<file path="config.mk">
export PLATFORM = ihp-sg13g2
export DESIGN_NAME = reg_snap_ring
export DESIGN_NICKNAME = d
export VERILOG_FILES = /design/src/rtl/reg_snap_ring_pkg.sv /design/src/rtl/rowo_dpram.sv /design/src/rtl/reg_snap_ring.sv
export SDC_FILE = /design/constraint.sdc
export NUM_CORES = 2
export LEC_CHECK = 0
export ABC_AREA = 1
export ABC_CLOCK_PERIOD_IN_PS = 6000
export BUFFER_PORTS_ARGS = -buffer_cell sg13g2_buf_1
export CAP_MARGIN = 20
export CORE_MARGIN = 22
export CORE_UTILIZATION = 50
export CTS_CLUSTER_SIZE = 7
export DETAILED_ROUTE_END_ITERATION = 10
export PLACE_DENSITY_LB_ADDON = 0.25
export SYNTH_ARGS = -nofsm -noshare
export SYNTH_HDL_FRONTEND = slang
export SYNTH_HIERARCHICAL = 1
export SYNTH_SLANG_ARGS = --single-unit
</file>
<file path="constraint.sdc">
create_clock -name clk -period 6 [get_ports clk]
set_clock_uncertainty 0.05 [all_clocks]
set_input_delay 0.9 -clock clk [delete_from_list [all_inputs] [get_ports clk]]
set_output_delay 0.9 -clock clk [all_outputs]
set_load 0.01 [all_outputs]
</file>
<file path="src/rtl/reg_snap_ring_pkg.sv">
// Shared constants for the register-bank snapshot ring.
package reg_snap_ring_pkg;
  localparam int unsigned DROP_CNT_W = 16;
endpackage

</file>
<file path="src/rtl/rowo_dpram.sv">
// Single-clock simple dual-port RAM: one write port, one registered read port.
module rowo_dpram #(
  parameter int unsigned rdw   = 32,
  parameter int unsigned wdw   = 32,
  parameter int unsigned raw   = 7,
  parameter int unsigned depth = 1 << raw
) (
  input  logic           clk,
  input  logic           wren,
  input  logic [raw-1:0] wraddr,
  input  logic [wdw-1:0] wrdata,
  input  logic           rden,
  input  logic [raw-1:0] rdaddr,
  output logic [rdw-1:0] rddata
);

  logic [wdw-1:0] mem [depth];

  always_ff @(posedge clk) begin
    if (wren && (32'(wraddr) < depth)) mem[wraddr] <= wrdata;
  end

  // Addresses past the populated depth read as zero.
  always_ff @(posedge clk) begin
    if (rden) begin
      if (32'(rdaddr) < depth) rddata <= rdw'(mem[rdaddr]);
      else                     rddata <= '0;
    end
  end

endmodule

</file>
<file path="src/rtl/reg_snap_ring.sv">
// Coherent snapshot of a register bank into a multi-slot RAM ring; the host
// reads the oldest slot word-by-word and frees it with pop.
module reg_snap_ring
  import reg_snap_ring_pkg::*;
#(
  parameter int unsigned  DW        = 32,
  parameter int unsigned  REG_NUM   = 10,
  parameter int unsigned  SLOT_NUM  = 8,
  parameter bit           OVERWRITE = 1'b0,
  localparam int unsigned aw        = $clog2(SLOT_NUM*REG_NUM),
  localparam int unsigned sw        = $clog2(REG_NUM),
  localparam int unsigned pw        = $clog2(SLOT_NUM),
  localparam int unsigned lw        = $clog2(SLOT_NUM+1)
) (
  input  logic                  clk,
  input  logic                  rst,
  input  logic [REG_NUM*DW-1:0] seq_reg,
  input  logic                  write_trigger,
  output logic                  write_busy,
  output logic [sw-1:0]         select,
  input  logic                  pop,
  output logic [lw-1:0]         level,
  output logic                  empty,
  output logic                  full,
  output logic [DROP_CNT_W-1:0] drop_cnt,
  input  logic                  reg_rd,
  input  logic [sw-1:0]         reg_addr,
  output logic                  reg_ready,
  output logic [DW-1:0]         reg_readdata
);

  logic                  wr_active_q, wr_active_d;
  logic [sw-1:0]         select_q, select_d;
  logic [pw-1:0]         head_idx_q, head_idx_d, tail_idx_q, tail_idx_d;
  logic [aw-1:0]         head_base_q, head_base_d, tail_base_q, tail_base_d;
  logic [lw-1:0]         level_q, level_d;
  logic                  empty_q, empty_d, full_q, full_d;
  logic [DROP_CNT_W-1:0] drop_q, drop_d;
  logic                  ready_q, ready_d, rd_ok_q, rd_ok_d;
  logic [DW-1:0]         shadow_q [REG_NUM];

  logic          accept, commit, pop_eff, ovw_adv, tail_adv, drop_inc;
  logic [aw-1:0] ram_wraddr, ram_rdaddr;
  logic [DW-1:0] ram_rddata;

  // Per-cycle ring events; overwrite and pop share one tail advance.
  always_comb begin
    accept   = write_trigger && !wr_active_q && (!full_q || OVERWRITE);
    commit   = wr_active_q && (select_q == sw'(REG_NUM-1));
    pop_eff  = pop && !empty_q;
    ovw_adv  = accept && full_q;
    tail_adv = pop_eff || ovw_adv;
    drop_inc = (write_trigger && !accept) || (ovw_adv && !pop_eff);
  end

  always_comb begin
    wr_active_d = wr_active_q;
    select_d    = select_q;
    head_idx_d  = head_idx_q;
    head_base_d = head_base_q;
    tail_idx_d  = tail_idx_q;
    tail_base_d = tail_base_q;
    drop_d      = drop_q;

    if (accept) begin
      wr_active_d = 1'b1;
      select_d    = '0;
    end else if (wr_active_q) begin
      if (commit) begin
        wr_active_d = 1'b0;
        select_d    = '0;
      end else begin
        select_d = select_q + 1'b1;
      end
    end

    if (commit) begin
      if (head_idx_q == pw'(SLOT_NUM-1)) begin
        head_idx_d  = '0;
        head_base_d = '0;
      end else begin
        head_idx_d  = head_idx_q + 1'b1;
        head_base_d = head_base_q + aw'(REG_NUM);
      end
    end

    if (tail_adv) begin
      if (tail_idx_q == pw'(SLOT_NUM-1)) begin
        tail_idx_d  = '0;
        tail_base_d = '0;
      end else begin
        tail_idx_d  = tail_idx_q + 1'b1;
        tail_base_d = tail_base_q + aw'(REG_NUM);
      end
    end

    // Commit and overwrite never coincide (commit needs a busy engine).
    level_d = level_q + lw'(commit) - lw'(tail_adv);
    empty_d = (level_d == '0);
    full_d  = (level_d == lw'(SLOT_NUM));

    if (drop_inc && (drop_q != '1)) drop_d = drop_q + 1'b1;

    ready_d = reg_rd && !ready_q;
    rd_ok_d = reg_rd && !ready_q && !empty_q && (32'(reg_addr) < REG_NUM);
  end

  always_ff @(posedge clk) begin
    if (rst) begin
      wr_active_q <= 1'b0;
      select_q    <= '0;
      head_idx_q  <= '0;
      head_base_q <= '0;
      tail_idx_q  <= '0;
      tail_base_q <= '0;
      level_q     <= '0;
      empty_q     <= 1'b1;
      full_q      <= 1'b0;
      drop_q      <= '0;
      ready_q     <= 1'b0;
      rd_ok_q     <= 1'b0;
    end else begin
      wr_active_q <= wr_active_d;
      select_q    <= select_d;
      head_idx_q  <= head_idx_d;
      head_base_q <= head_base_d;
      tail_idx_q  <= tail_idx_d;
      tail_base_q <= tail_base_d;
      level_q     <= level_d;
      empty_q     <= empty_d;
      full_q      <= full_d;
      drop_q      <= drop_d;
      ready_q     <= ready_d;
      rd_ok_q     <= rd_ok_d;
    end
  end

  // Shadow copy decouples the slot contents from later bank changes.
  always_ff @(posedge clk) begin
    if (accept) begin
      for (int i = 0; i < REG_NUM; i++) shadow_q[i] <= seq_reg[i*DW +: DW];
    end
  end

  assign ram_wraddr = head_base_q + aw'(select_q);
  assign ram_rdaddr = tail_base_q + aw'(reg_addr);

  rowo_dpram #(
    .rdw   (DW),
    .wdw   (DW),
    .raw   (aw),
    .depth (SLOT_NUM*REG_NUM)
  ) u_ram (
    .clk    (clk),
    .wren   (wr_active_q),
    .wraddr (ram_wraddr),
    .wrdata (shadow_q[select_q]),
    .rden   (1'b1),
    .rdaddr (ram_rdaddr),
    .rddata (ram_rddata)
  );

  assign write_busy   = write_trigger | wr_active_q;
  assign select       = select_q;
  assign level        = level_q;
  assign empty        = empty_q;
  assign full         = full_q;
  assign drop_cnt     = drop_q;
  assign reg_ready    = ready_q;
  assign reg_readdata = rd_ok_q ? ram_rddata : '0;

endmodule

</file>
==> results.json <==
{
  "synth_top_cell_by_area": "dfrbpq_1",
  "vias": 123792,
  "required_ns": 6.35,
  "place_area_um2": 293000,
  "status": "finished with violations",
  "synth-seq-area-share_pct": 51.3,
  "power_mw": 59.8,
  "cts_hold_buf": 0,
  "timing.final.crit_share_pct": 67.8,
  "gp_congestion": 0.556,
  "areaGrowthSynthToFinish_pct": 11.8,
  "yosys.cell_types.count": 37,
  "cts-resized-gates": 0,
  "fin_setup_tns_ns": 0,
  "grt_use_total_pct": 12.5,
  "fmax_ghz": 0.246,
  "multi_input_area_um2": 104000,
  "synth_top_area_share_pct": 51.3,
  "netlist_top_cells_area": "dfrbpq_1 (51%), o21ai_1 (8.8%), nand2_1 (8.7%), nand3_1 (5.6%), nand2b_1 (5.0%)",
  "critPathBufInv": 9,
  "die_w_um": 796,
  "seqCellArea_um2": 145000,
  "grt_pass1_wl_mm": 930,
  "violations": "fanout limit",
  "slew_violations": 0,
  "numCtsBuffers": 493,
  "clk_pin_slew_ns": 0.02,
  "die_area_um2": 634000,
  "post_synth.cell_area_avg_um2": 16.7,
  "cts-root-buf": "buf_16",
  "tapCellCount": 0,
  "nFillCells": 30744,
  "slowest_delay_ns": 0.39,
  "grt_max_degree": 33,
  "grt_antenna_before_repair": 19,
  "clock_path_buffers": 4,
  "drt-wirelength-per-cell_um": 30.0,
  "p_leak_nw": 17000,
  "cp_slowest_cell": "xor2_1",
  "tightest_slew_ns": 1.36,
  "syn-cell-area_um2": 283000,
  "ys_ff_latch": 2963,
  "critical_path_class": "in -> reg",
  "crit_chain": "buf_1 -> xor2_1 -> inv_1 -> o21ai_1 -> xor2_1 -> buf_1 -> buf_1 -> buf_1 -> buf_1 -> buf_1 -> buf_1 -> buf_1 -> nand2b_1 -> nand3_1 -> nand3_1 -> nand3_1 -> nand3_1 -> nor2b_2 -> nand2_2 -> nand2_1",
  "firstDrtPassIters": 5,
  "cts.sink_count": 2963,
  "path_max_fanout": 8,
  "vias_per_cell": 5.80,
  "drt.antenna.violating_nets": 0,
  "vdd_drop_max_mv": 16.8,
  "crit_arrival_ns": 4.41,
  "wl_metal3_mm": 303,
  "crit_path_start_kind": "input port",
  "finalCriticalPeriod_ns": 4.07,
  "path_common_cell": "buf_1",
  "dieHeight_um": 796,
  "cts_tree": "done",
  "post-cts-setup-buffer-count": 0,
  "overflow": 0,
  "finalSetupViolCount": 0,
  "rows": 198,
  "clock_latency_ns": 0.51,
  "rsz0062_at_grt": "false",
  "drc": 0,
  "start_util_pct": 50.3,
  "dr_wl_metal4_mm": 27.8,
  "drv_fanout": 6,
  "ios": 389,
  "initialDrtViolationCount": 7367,
  "drive_gt1_share_pct": 5.32,
  "cap_violations": 0,
  "yosys_warnings": 10,
  "synth.most_common_cell": "nand2_1",
  "hold_viol_final": 0,
  "slew_headroom_pct": 45.8,
  "crit_family": "buffers and inverters",
  "p_per_area_nw_per_um2": 189,
  "cp-end-kind": "flop",
  "num-nets-final": 21645,
  "drt-metal2-wl_mm": 308,
  "final_cells": 21348,
  "synth_cells": 16896,
  "wl_mm": 640,
  "dp_hpwl_mm": 498,
  "fin_area_um2": 316000,
  "ys_top_cells_by_count": "nand2_1 (3408), dfrbpq_1 (2963), o21ai_1 (2756)",
  "grt_pass1_vias": 122488,
  "dp_cells": 20821,
  "core_area_um2": 563000,
  "hold_path.class": "reg -> reg",
  "numPortBuffers": 388,
  "cts_max_level": 6,
  "synth_ff_type": "dfrbpq_1"
}
## cell type report
| class | count | area share, % |
|---|---|---|
| inverter | 671 | 1.19 |
| tie | 2965 | 6.80 |
| multi-input combinational | 11663 | 32.8 |
| antenna | 9 | 0.0155 |
| sequential | 2963 | 45.9 |
| timing repair buffer | 2559 | 5.91 |
| clock buffer | 518 | 7.43 |
## tightest hold or removal path, stage by stage, from the launching register on
cell	delay (ns)
dfrbpq_1	0.17
nand2_1	0.04
o21ai_1	0.04
## registers in the layout, indices dropped and copies added (netlist names), named ones only
| name | flops |
|---|---|
| select | 4 |
| rd_ok_q | 1 |
| u_ram/rddata | 32 |
| level | 4 |
| drop_cnt | 16 |
| head_idx_q | 3 |
| empty | 1 |
| tail_base_q | 6 |
| full | 1 |
| reg_ready | 1 |
| u_ram/mem | 2560 |
| tail_idx_q | 3 |
| head_base_q | 6 |
| wr_active_q | 1 |
| shadow_q | 320 |
## final timing paths
| kind | start | end | slack (ns) | cells past startpoint |
|---|---|---|---|---|
| worst min-delay path | u_ram/mem[14][25] | u_ram/mem[14][25] | 0.23 | 2 |
| worst max register to register | flop | u_ram/mem[1][1] | 2.09 | 19 |
| worst max-delay path | reg_addr[2] | u_ram/rddata[5] | 1.93 | 20 |
| worst min register to register | u_ram/mem[14][25] | u_ram/mem[14][25] | 0.23 | 2 |
## cells in the final DEF, fill, tap and decap left out, types with 5 or more instances in the layout
cell type and instances:
tiehi 2965, xor2_1 10, buf_1 2512, nor2b_1 49
xnor2_1 26, a22oi_1 67, a21oi_1 462, nor3_2 10
nand2b_2 20, mux2_1 262, nand2_2 409, nor2b_2 34
buf_16 518, dfrbpq_1 2963, nand3_1 1742, a21oi_2 27
nor2_1 471, buf_2 41, antennanp 9, buf_4 5
o21ai_1 2756, inv_1 662, nand2_1 3408, nor3_1 72
nand3b_1 217, nor2_2 57, nand2b_1 1549
## per-stage QoR
stage                     utilization (%)  hold slack (ns)  setup slack (ns)
after floorplan                         -            0.214              3.63
after global placement               52.0            0.224              1.48
after detailed placement             52.0            0.228              1.48
after CTS                            56.2            0.235              2.07
after global routing                 56.2            0.241              1.75
final                                56.2            0.232              1.93
## metal layers
metal | up-vias | track usage, % | share of wire (%)
Metal5 | - | 0.0695 | 0.28
Metal3 | 3249 | 21.7 | 47
Metal2 | 56965 | 28.4 | 48
Metal4 | 68 | 0.306 | 4.3
Metal1 | 63510 | - | -
## power by group
| group | switching (mW) | internal [mW] | total, mW |
|---|---|---|---|
| sequential | 0.605 | 28.7 | 29.3 |
| combinational | 8.33 | 3.41 | 11.7 |
| clock | 6.33 | 12.5 | 18.8 |
## cells by family (layout without fill, tap and decap cells)
group	Yosys count	count (layout)	synth area share, %
compound gates	3317	3317	10.7
xor+xnor	36	36	0.185
buf+inv	2268	3748	12.1
flops	2963	2963	51.3
mux	262	262	1.68
other cells	2	2974	0.00513
simple gates	8048	8048	24.0
Power figures use the tool's default switching activity.
